==> src/rtl/lock_display_scan.sv <==
// rtl/lock_display_scan.sv - 4-digit seven-segment scan driver for the lock display
// Picks per-digit glyph codes from lock/entry status and scans active-low anodes.
module lock_display_scan #(
  parameter int REFRESH_DIV  = 100000,
  parameter int BLINK_FRAMES = 32,
  parameter int ERR_FRAMES   = 128
) (
  input  logic        clk,
  input  logic        rst_n,
  input  logic        locked,
  input  logic        entry_active,
  input  logic [2:0]  entry_count,
  input  logic [15:0] entry_digits,
  input  logic        bad_attempt,
  output logic [4:0]  seven_in,
  output logic [3:0]  an,
  output logic        frame_tick
);

  localparam int CW = $clog2(REFRESH_DIV);
  localparam int BW = (BLINK_FRAMES > 1) ? $clog2(BLINK_FRAMES) : 1;
  localparam int EW = $clog2(ERR_FRAMES + 1);
  localparam logic [CW-1:0] SLOT_LAST  = CW'(REFRESH_DIV - 1);
  localparam logic [BW-1:0] BLINK_LAST = BW'(BLINK_FRAMES - 1);
  localparam logic [EW-1:0] ERR_LOAD   = EW'(ERR_FRAMES);
  localparam logic [4:0]    G_BLANK    = 5'b11001;
  localparam logic [4:0]    G_DASH     = 5'b11111;

  typedef enum logic [1:0] {CLSD, ENTRY, OPEN, ERR} mode_t;

  mode_t         r_mode;
  logic [CW-1:0] r_cnt;
  logic [1:0]    r_idx;
  logic [BW-1:0] r_bcnt;
  logic          r_blink;
  logic [EW-1:0] r_err;
  logic          r_pend;
  logic [4:0]    r_seven;
  logic [3:0]    r_an;
  logic          r_tick;

  logic          w_frame_end;
  logic [2:0]    w_n;
  logic [3:0]    w_nib;
  logic [4:0]    w_glyph;
  mode_t         w_home;

  assign w_frame_end = (r_cnt == SLOT_LAST) && (r_idx == 2'd3);
  assign w_n         = (entry_count > 3'd4) ? 3'd4 : entry_count;
  assign w_home      = !locked ? OPEN : (entry_active ? ENTRY : CLSD);

  always_comb begin
    w_nib = 4'h0;
    case (r_idx)
      2'd0: w_nib = entry_digits[15:12];
      2'd1: w_nib = entry_digits[11:8];
      2'd2: w_nib = entry_digits[7:4];
      2'd3: w_nib = entry_digits[3:0];
      default: w_nib = 4'h0;
    endcase
  end

  always_comb begin
    w_glyph = G_BLANK;
    case (r_mode)
      CLSD: w_glyph = {3'b100, r_idx};
      OPEN: begin
        case (r_idx)
          2'd0: w_glyph = 5'b00000;
          2'd1: w_glyph = 5'b10111;
          2'd2: w_glyph = 5'b01110;
          default: w_glyph = 5'b11000;
        endcase
      end
      ERR: w_glyph = G_DASH;
      ENTRY: begin
        if ({1'b0, r_idx} < w_n)
          w_glyph = {1'b0, w_nib};
        else if ({1'b0, r_idx} == w_n)
          w_glyph = r_blink ? G_DASH : G_BLANK;
        else
          w_glyph = G_BLANK;
      end
      default: w_glyph = G_BLANK;
    endcase
  end

  // Mode only moves at the frame boundary so a frame never mixes two messages.
  always_ff @(posedge clk or negedge rst_n) begin
    if (!rst_n) begin
      r_mode  <= CLSD;
      r_cnt   <= '0;
      r_idx   <= 2'd0;
      r_bcnt  <= '0;
      r_blink <= 1'b0;
      r_err   <= '0;
      r_pend  <= 1'b0;
      r_seven <= G_BLANK;
      r_an    <= 4'b1111;
      r_tick  <= 1'b0;
    end else begin
      r_tick  <= w_frame_end;
      r_an    <= (r_cnt == '0) ? 4'b1111 : ~(4'b1000 >> r_idx);
      r_seven <= w_glyph;
      if (r_cnt == SLOT_LAST) begin
        r_cnt <= '0;
        r_idx <= r_idx + 2'd1;
      end else begin
        r_cnt <= r_cnt + 1'b1;
      end
      if (w_frame_end) begin
        r_pend <= bad_attempt;
        if (r_bcnt == BLINK_LAST) begin
          r_bcnt  <= '0;
          r_blink <= ~r_blink;
        end else begin
          r_bcnt <= r_bcnt + 1'b1;
        end
        if (r_pend) begin
          r_mode <= ERR;
          r_err  <= ERR_LOAD;
        end else if (r_mode == ERR && r_err > EW'(1)) begin
          r_err <= r_err - 1'b1;
        end else begin
          r_mode <= w_home;
          r_err  <= '0;
        end
      end else if (bad_attempt) begin
        r_pend <= 1'b1;
      end
    end
  end

  assign seven_in   = r_seven;
  assign an         = r_an;
  assign frame_tick = r_tick;

endmodule

==> config.mk <==
export PLATFORM = asap7
export DESIGN_NAME = lock_display_scan
export DESIGN_NICKNAME = d
export VERILOG_FILES = /design/src/rtl/lock_display_scan.sv
export SDC_FILE = /design/constraint.sdc
export NUM_CORES = 1
export LEC_CHECK = 0
export ABC_AREA = 1
export BUFFER_PORTS_ARGS = -buffer_cell BUFx4_ASAP7_75t_R
export CORE_MARGIN = 2.5
export CORE_UTILIZATION = 41
export CORNER = WC
export CTS_BUF_LIST = BUFx4_ASAP7_75t_R
export DETAILED_ROUTE_END_ITERATION = 12
export PLACE_DENSITY = 0.58
export SYNTH_ARGS = -nofsm -noshare
export SYNTH_HDL_FRONTEND = slang
export SYNTH_SLANG_ARGS = --single-unit
==> constraint.sdc <==
# times in ps, capacitances in fF
create_clock -name clk -period 535 [get_ports clk]
set_input_delay 133.75 -clock clk [delete_from_list [all_inputs] [get_ports clk]]
set_output_delay 133.75 -clock clk [all_outputs]
set_load 1 [all_outputs]
==> results.md, run 1 <==
- Sinks on Clock Net: 46
- Synth cell types: 33
- Status: complete, no violations
- Number of global-route vias before repair: around 2500
- Critical Path RT: ~610 ps
- CTS Buffer Depth: 2
- Global Route Usage Sum: 4.15%
- Final instance area: between 50 and 60 um^2
- Nature of the critical path startpoint: register
- Num CTS Buffers: 5
- Least-Margin Pin Slew: around 180 ps
- Ys async rst share: 100%
- Post-Synthesis Cells: around 310
- Fin crit period: ~440 ps
- GR peak layer: M2
- DP Worst Slack: roughly 95 ps
- CORE AREA: 102 um^2
- Worst EP arrival: ~520 ps
- Worst Path Max Fanout: 18
- Clock Latency Late Sink: slightly above 80 ps
- DIE HEIGHT: about 15 um
- Clock Skews: 4.74 ps
- Routed Antenna Nets: 0
- Final setup violation count: 0
- Post-Route Utilization: 50.2%
- Pwr dens: between 1500 and 2000 mW/mm^2
- Ys Warns: 1
- Worst setup EP type: register
- Clk slew on worst S/H paths: 39 ps
- # Post-CTS Setup Buffers: 0
- Final WL: 769 um
- N_diodes: 0
- Worst reg2reg path depth: 7
- Register bit count reported by yosys: 46
- Worst Setup Slack, final: 94.2 ps
- Placed cell area: 50.7 um^2
- GR Layer Usage M4: about 1.4%
- Final hold violations: 0
- Reg2Reg Capture Point: r_err[0]
- R2R Setup Slk: about 94 ps
- Router iterations before antenna repair: 2
- Max cap viols: 0
- Final period util: 82.4%
- Main synth FF type: DFFASRHQNx1
- Worst IR Drop VDD: just over 1 mV
- Unrepaired setup endpoints after global routing: false
- Leakage: around 560 nW
- Die W: between 15 and 20 um
- # H-tree levels: 2
- Starting Density: roughly 43%
- Grt M2 use: 10.0%
- HPWL after detailed placement: approximately 600 um
- CTS Hold Bufs: 0
- Syn_area_per_cell: around 0.14 um^2
- Placer Congestion: between 0.5 and 0.6
- I/O Buffers: 33
- Share of cells above drive strength 1: ~27%
- Post-cts sizing count: 0
- GR Util M3: roughly 7.8%
- Ports: 34
- WS Path Type: register to register
- Detailed Route Iter0 Violations: 23
- Vias/cell: 5.65
- Largest net degree at the start of global routing: 47
- Cell area after synthesis: 43.8 um^2
- WL per Instance: about 1.6 um
- Most frequent cells in the layout: 49 x INVx1, 46 x DFFASRHQNx1, 46 x TIEHIx1
- Achievable frequency: around 2.3 GHz
- Root buf cell: BUFx4
- First-pass GRT wire length: roughly 1.3 mm
- Fin. max-slew vios: 0
- Via count: 2655
- Hold Crit Class: input port to asynchronous set/reset pin
- Fin Setup TNS: 0 ps
- CTS tree: done
- Rows: 37
- Final Net Count: 419
- Slew headroom: between 40% and 50%
- Reg2reg start: r_cnt[12]
- Global route total overflow: 0
- DRC violations left: 0
- Commonest non-fill, non-tap cell in the layout: INVx1
- Synthesis-to-layout area growth: 17.6%
- Sequential area share after synthesis: approximately 40%
- Die area: roughly 240 um^2
==> layout make-up <==
class | count | area, um^2
fill | 564 | 51.0
tap | 74 | 2.16
clock inverter | 2 | 0.117
sequential | 46 | 17.4
multi-input combinational | 200 | 22.7
inverter | 57 | 2.62
timing repair buffer | 39 | 3.81
tie | 46 | 2.01
clock buffer | 6 | 0.612
==> how the worst max path moves through the flow <==
stage | startpoint | end | cells past startpoint
2_1_floorplan | r_cnt[12] | r_mode[1] | 8
3_3_place_gp | r_cnt[12] | r_err[3] | 7
3_5_place_dp | r_cnt[12] | r_err[0] | 7
4_1_cts | r_cnt[5] | r_err[0] | 7
5_1_grt | r_cnt[5] | r_err[0] | 7
6_report | r_cnt[12] | r_err[0] | 7
==> stage by stage <==
stage / cells / hold slack, ps / power (mW)
4_1_cts: 470 / 78.9 / 0.104
3_5_place_dp: 462 / 103 / 0.0620
5_1_grt: 470 / 79.2 / 0.107
3_3_place_gp: 462 / 101 / 0.0620
6_report: 470 / 79.5 / 0.102
2_1_floorplan: 358 / 90.9 / 0.0565
==> flip-flops by register name, indices dropped and copies added, names as in the netlist <==
name / flops
an: 4
frame_tick: 1
r_bcnt: 5
r_blink: 1
r_cnt: 17
r_err: 8
r_idx: 2
r_mode: 2
r_pend: 1
seven_in: 5
==> critical path, cell delays in order, from the launching register on <==
cell and delay, ps:
DFFASRHQNx1 125, NAND2x2 38, NOR2x2 32, NAND2x2 35
NOR2x2 32, NAND3x2 82, BUFx2 69, OAI21x1 17
==> Yosys cell counts, types with 2 or more instances <==
library cell | number | share of area [%]
BUFx6f | 3 | 1.0
BUFx3 | 6 | 1.2
NAND2x2 | 5 | 1.7
OA21x2 | 6 | 1.4
AOI21x1 | 12 | 3.2
AND2x2 | 12 | 2.4
NOR3x1 | 5 | 1.8
NOR2x2 | 4 | 1.3
AO21x1 | 23 | 4.6
DFFASRHQNx1 | 46 | 40
INVx1 | 49 | 4.9
XNOR2x2 | 4 | 1.5
NOR2x1 | 32 | 6.4
OAI21x1 | 25 | 6.7
AOI22x1 | 2 | 0.67
NAND3x1 | 7 | 2.6
NAND2x1 | 28 | 5.6
AND4x1 | 2 | 0.47
INVx2 | 7 | 0.93
XOR2x2 | 11 | 4.0
NAND3x2 | 4 | 2.7
OA22x2 | 2 | 0.67
AND3x1 | 8 | 1.6
==> power breakdown <==
| group | total, mW | switching, mW | internal, mW |
|---|---|---|---|
| clock network | 0.0417 | 0.0250 | 0.0166 |
| logic | 0.00979 | 0.00524 | 0.00410 |
| registers | 0.0506 | 0.00000000000000000534 | 0.0505 |
==> routing by layer <==
layer / share of wire [%] / routed length, um
M4: 7.8 / 60
M2: 44 / 339
M5: 1.7 / 13
M6: 0 / 0
M7: 0 / 0
M3: 46 / 356
==> logic make-up (layout without fill, tap and decap cells) <==
family | Yosys count | count (layout) | share of synthesized area [%]
buffers and inverters | 66 | 104 | 8.19
AOI/OAI and AO/OA | 73 | 73 | 18.1
DFF | 46 | 46 | 39.8
and+or+nand+nor | 111 | 111 | 27.8
xor gates and xnor gates | 16 | 16 | 5.90
other | 1 | 46 | 0.0999
No activity file was read; power rests on OpenSTA's default activity.
==> run 2, diff against run 1 <==
--- a/config.mk
+++ b/config.mk
@@ -12,7 +12,7 @@
 export CORNER = WC
 export CTS_BUF_LIST = BUFx4_ASAP7_75t_R
 export DETAILED_ROUTE_END_ITERATION = 12
-export PLACE_DENSITY = 0.58
+export PLACE_DENSITY = 0.6
 export SYNTH_ARGS = -nofsm -noshare
 export SYNTH_HDL_FRONTEND = slang
 export SYNTH_SLANG_ARGS = --single-unit
==> constraint.sdc (replaced) <==
# times in ps, capacitances in fF
create_clock -name clk -period 394 [get_ports clk]
set_input_delay 98.5 -clock clk [delete_from_list [all_inputs] [get_ports clk]]
set_output_delay 98.5 -clock clk [all_outputs]
set_load 1 [all_outputs]
==> results.md, run 2 (same netlist as run 1, synthesis figures left out) <==
- Global route total overflow: 0
- Register share of total power: between 50 and 60%
- CP bufs+invs: 1
- Max stage delay on crit path: 123 ps
- Vias/cell: 5.57
- Achievable frequency: 2.62 GHz
- CTS Hold Bufs: 0
- Final period util: between 90 and 100%
- Final Net Count: 452
- Critical path's top delay family: simple AND/OR/NAND/NOR gates
- # H-tree levels: 2
- Least-Margin Pin Slew: between 150 and 200 ps
- N_diodes: 0
- Largest net degree at the start of global routing: 47
- Most frequent cells in the layout: 48 x INVx1, 46 x DFFASRHQNx1, 46 x TIEHIx1
- WS Path Type: register to register
- Clock Skews: approximately 6.2 ps
- Clock power share: approximately 40%
- Slew headroom: between 40% and 50%
- M2 WL: between 300 and 400 um
- Biggest regs: r_cnt: 17 flops, r_err: 8 flops
- M4 routed WL: 39 um
- Detailed Route Iter0 Violations: 42
- Fillers: about 550
- I/O Buffers: 33
- Top sig layer: M5
- Sequential Area: between 15 and 20 um^2
- Biggest register: r_cnt
- Critical-path cell list: NOR2x2 > NAND3x2 > BUFx2 > NOR3x2 > NAND3x1 > XOR2x2
- DRC violations left: 0
- Unrepaired setup endpoints after global routing: false
- Routed Antenna Nets: 0
- R2R Setup Slk: about 12 ps
- Clock Latency Late Sink: 84 ps
- Reg2reg start: r_cnt[0]
- Fin. max-slew vios: 0
- Sw power: around 0.042 mW
- Worst setup EP type: register
- Number of global-route vias before repair: roughly 2700
- Clk slew on worst S/H paths: just under 40 ps
- CORE AREA: 102 um^2
- Starting Density: 42.7%
- Final WL: between 700 and 800 um
- Rows: 37
- Reg2Reg Capture Point: r_blink
- Leakage: around 630 nW
- Hold_ws: 37.8 ps
- First-pass GRT wire length: 1.30 mm
- Die area: approximately 240 um^2
- Commonest non-fill, non-tap cell in the layout: INVx1
- CP max stage cell: DFFASRHQNx1
- Cell-internal power: around 0.094 mW
- M3 WL: 348 um
- Placer Congestion: 0.548
- Fin crit period: between 300 and 400 ps
- Share of cells above drive strength 1: about 33%
- Nature of the critical path startpoint: register
- Worst EP arrival: approximately 440 ps
- Max cap viols: 0
- Pwr dens: between 2000 and 3000 mW/mm^2
- Synthesis-to-layout area growth: 23.3%
- Fin Setup TNS: 0 ps
- Ports: 34
- Worst Path Max Fanout: 8
- Crit path from: r_cnt[0]
- Root buf cell: BUFx4
- Die W: approximately 15 um
- CTS tree: done
- Max FFs per register: 17
- DIE HEIGHT: around 15 um
- Critical Path RT: 449 ps
- Num CTS Buffers: 5
- Final setup violation count: 0
- Final hold violations: 0
- Worst IR Drop VDD: 1.33 mV
- Total Power: about 0.14 mW
- Worst reg2reg path depth: 6
- Router iterations before antenna repair: 3
- Hold Crit Class: input port to asynchronous set/reset pin
- Global Route Usage Sum: under 10%
- Area of the multi-input gates: roughly 23 um^2
- CTS Buffer Depth: 2
- Status: complete, no violations
- Switching share of power: 30.4%
- WL per Instance: ~1.5 um
- HPWL after detailed placement: about 630 um
- Sinks on Clock Net: 46
- Combinational power share: 9.6%
- Via count: around 2800
run 2: cell count changes in the layout (fill, tap and decap cells not counted), sizes merged:
cell  delta
BUF     +32
INV      +1
run 2: area by class of cell:
type,count,area share [%]
Clock inverter,3,0.378
Inverter,57,4.89
Sequential cell,46,32.3
Timing Repair Buffer,72,11.7
Tie cell,46,3.73
Clock buffer,5,0.945
Tap cell,74,4.00
Multi-Input combinational cell,200,42.1
run 2: repair_timing:
| item | CTS | global route |
|---|---|---|
| resized for setup | 0 | 1 |
| setup buffers | 0 | 2 |
| setup endpoints to repair | 0 | 6 |
run 2: power groups by stage:
stage	sequential (mW)	combinational (mW)	clock, mW
finish	0.0686	0.0131	0.0548
global route	0.0685	0.0140	0.0599
CTS	0.0686	0.0132	0.0570
detailed placement	0.0709	0.0131	0
global placement	0.0709	0.0131	0
floorplan	0.0709	0.00561	0
run 2: metal layers:
metal	global-route usage, %	vias up
M7	0	-
M6	0	0
M5	1.75	0
M4	1.07	17
M3	7.72	93
M2	10.1	1532
M1	-	1160
run 2: worst max path at each step:
stage	end	slack, ps	cells after the start
finish	r_blink	12	6
global route	r_blink	0.2	6
global placement	r_cnt[11]	18	7
CTS	r_cnt[11]	8	7
floorplan	r_mode[1]	19	8
detailed placement	r_cnt[11]	13	7
run 2: per-stage QoR:
step	util [%]	cells	setup WS, ps	instance area [um^2]
6_report	52.7	503	12.0	54.0
5_1_grt	52.7	503	0.193	54.0
4_1_cts	52.5	501	8.37	53.8
3_5_place_dp	51.8	493	13.2	53.1
3_3_place_gp	51.8	493	17.9	53.1
2_1_floorplan	-	358	18.7	45.7
==> run 3, diff against run 2 <==
--- a/config.mk
+++ b/config.mk
@@ -6,13 +6,13 @@
 export NUM_CORES = 1
 export LEC_CHECK = 0
 export ABC_AREA = 1
-export BUFFER_PORTS_ARGS = -buffer_cell BUFx4_ASAP7_75t_R
 export CORE_MARGIN = 2.5
 export CORE_UTILIZATION = 41
 export CORNER = WC
 export CTS_BUF_LIST = BUFx4_ASAP7_75t_R
 export DETAILED_ROUTE_END_ITERATION = 12
-export PLACE_DENSITY = 0.6
+export DONT_BUFFER_PORTS = 1
+export PLACE_DENSITY = 0.57
 export SYNTH_ARGS = -nofsm -noshare
 export SYNTH_HDL_FRONTEND = slang
 export SYNTH_SLANG_ARGS = --single-unit
==> results.md, run 3 (same netlist as run 1, synthesis figures left out) <==
- N_diodes: 0
- WL per Instance: between 1.5 and 2 um
- Placed cell area: roughly 49 um^2
- HPWL after detailed placement: 627 um
- Final hold violations: 0
- Routed Antenna Nets: 0
- Final Non-Filler Cells: 473
- Achievable frequency: between 2 and 3 GHz
- Sequential Area: approximately 17 um^2
- # H-tree levels: 2
- Slew headroom: 68.0%
- Hold Crit Class: input port to register
- CP bufs+invs: 1
- WS Path Type: register to register
- Num CTS Buffers: 5
- I/O Buffers: 0
- Cell-internal power: roughly 0.090 mW
- CTS Buffer Depth: 2
- Rows: 37
- Leakage: roughly 580 nW
- Final period util: between 90% and 100%
- Vias/cell: just under 6
- CTS tree: done
- Dpl cells: roughly 450
- Most frequent cells in the layout: 48 x INVx1, 46 x DFFASRHQNx1, 46 x TIEHIx1
- Placer Congestion: approximately 0.53
- Combinational power share: 6.5%
- Critical-path cell list: BUFx2 > NOR2x1 > NAND2x1 > NOR2x2 > AND2x2 > NAND2x1 > XOR2x2
- Final setup violation count: 0
- CORE AREA: between 100 and 150 um^2
- Router iterations before antenna repair: 3
- First-pass GRT wire length: between 1 and 1.5 mm
- Max FFs per register: 17
- Fin. max-slew vios: 0
- Commonest non-fill, non-tap cell in the layout: INVx1
- Global route total overflow: 0
- Clk slew on worst S/H paths: ~38 ps
- Worst path most repeated cell: NAND2x1
- Root buf cell: BUFx4
- Sw power: around 0.04 mW
- Share of cells above drive strength 1: ~28%
- Nature of the critical path startpoint: register
- Max cap viols: 0
- Global Route Usage Sum: about 4.3%
- Die area: about 240 um^2
- Ports: 34
- Worst EP arrival: ~450 ps
- Sinks on Clock Net: 46
- Critical Path RT: 451 ps
- Fillers: 573
- Unrepaired setup endpoints after global routing: true
- CP max stage cell: DFFASRHQNx1
- Least-Margin Pin Slew: around 100 ps
- Fin crit period: just under 400 ps
- Area of the multi-input gates: approximately 23 um^2
- Worst Setup Slack, final: 5.06 ps
- Worst IR Drop VDD: 1.36 mV
- Clock power share: 40.9%
- Critical path's top delay family: simple AND/OR/NAND/NOR gates
- DP Worst Slack: between 3 and 4 ps
- Number of global-route vias before repair: between 2000 and 3000
- Largest net degree at the start of global routing: 47
- Switching share of power: a little under a third
- Worst Path Max Fanout: 5
- DRC violations left: 0
- Final Net Count: around 420
- Biggest register: r_cnt
- Synthesis-to-layout area growth: 17.0%
- Clock Skews: about 5.6 ps
- Starting Density: between 40% and 50%
- Max stage delay on crit path: roughly 110 ps
- Worst setup EP type: register
- Final instance area: between 50 and 60 um^2
- Status: complete, no violations
- Clock Latency Late Sink: between 80 and 90 ps
- DIE HEIGHT: roughly 15 um
- Register share of total power: between 50% and 60%
- Die W: 15.3 um
- Final WL: ~800 um
- Total Power: 0.130 mW
- Via count: between 2000 and 3000
- Pwr dens: between 2000 and 3000 mW/mm^2
- Biggest regs: r_cnt: 17 flops, r_err: 8 flops
- Detailed Route Iter0 Violations: 62
-- run 3: metrics by stage --
step | util (%) | hold WS, ps | TNS [ps]
floorplan | - | 55.7 | 0
global placement | 48.0 | 61.9 | 0
detailed placement | 48.0 | 62.2 | 0
CTS | 48.7 | 12.0 | 0
global route | 49.9 | 7.51 | -5.32
finish | 49.9 | 13.1 | 0
-- run 3: layout make-up --
cell class	instances	area share, %
repair buffers	43	7.04
well taps	74	4.22
clock inverters	2	0.228
flip-flops and latches	46	34.1
clock buffers	5	0.997
multi-input cells	200	44.3
inverters	57	5.18
tie cells	46	3.93
-- run 3: layer usage --
| layer | wire length (um) | up-vias | global-route usage (%) | share of wire, % |
|---|---|---|---|---|
| M4 | 63 | 18 | 1.49 | 7.9 |
| M7 | 0 | - | 0 | 0 |
| M3 | 354 | 91 | 7.48 | 44 |
| M6 | 0 | 0 | 0 | 0 |
| M1 | - | 1101 | - | - |
| M2 | 348 | 1523 | 10.6 | 44 |
| M5 | 32 | 0 | 1.64 | 4.0 |
-- run 3: worst paths after layout --
check,start,to,slack [ps],depth (start not counted)
setup reg to reg,r_cnt[5],r_cnt[11],5,7
max in group asynchronous,rst_n,an[2],315,1
setup / recovery,r_cnt[5],r_cnt[11],5,7
hold / removal,bad_attempt,r_pend,13,1
min in group asynchronous,rst_n,seven_in[1],16,1
hold reg to reg,r_mode[0],r_mode[0],105,3
-- run 3: power groups by stage --
stage / sequential [mW] / combinational [mW] / clock, mW
floorplan: 0.0709 / 0.00561 / 0
global route: 0.0685 / 0.00923 / 0.0580
global placement: 0.0709 / 0.00585 / 0
finish: 0.0686 / 0.00847 / 0.0533
CTS: 0.0686 / 0.00846 / 0.0550
detailed placement: 0.0709 / 0.00586 / 0
-- run 3: worst reg2reg max path, stage by stage (launching register included) --
cell	delay [ps]
DFFASRHQNx1	110
BUFx2	49
NOR2x1	24
NAND2x1	22
NOR2x2	30
AND2x2	51
NAND2x1	25
XOR2x2	52
-- run 3: what timing repair did --
action | in CTS | in global routing
hold endpoints to repair | 46 | 0
hold buffers | 1 | 0
setup buffers | 0 | 12
setup endpoints to repair | 0 | 15
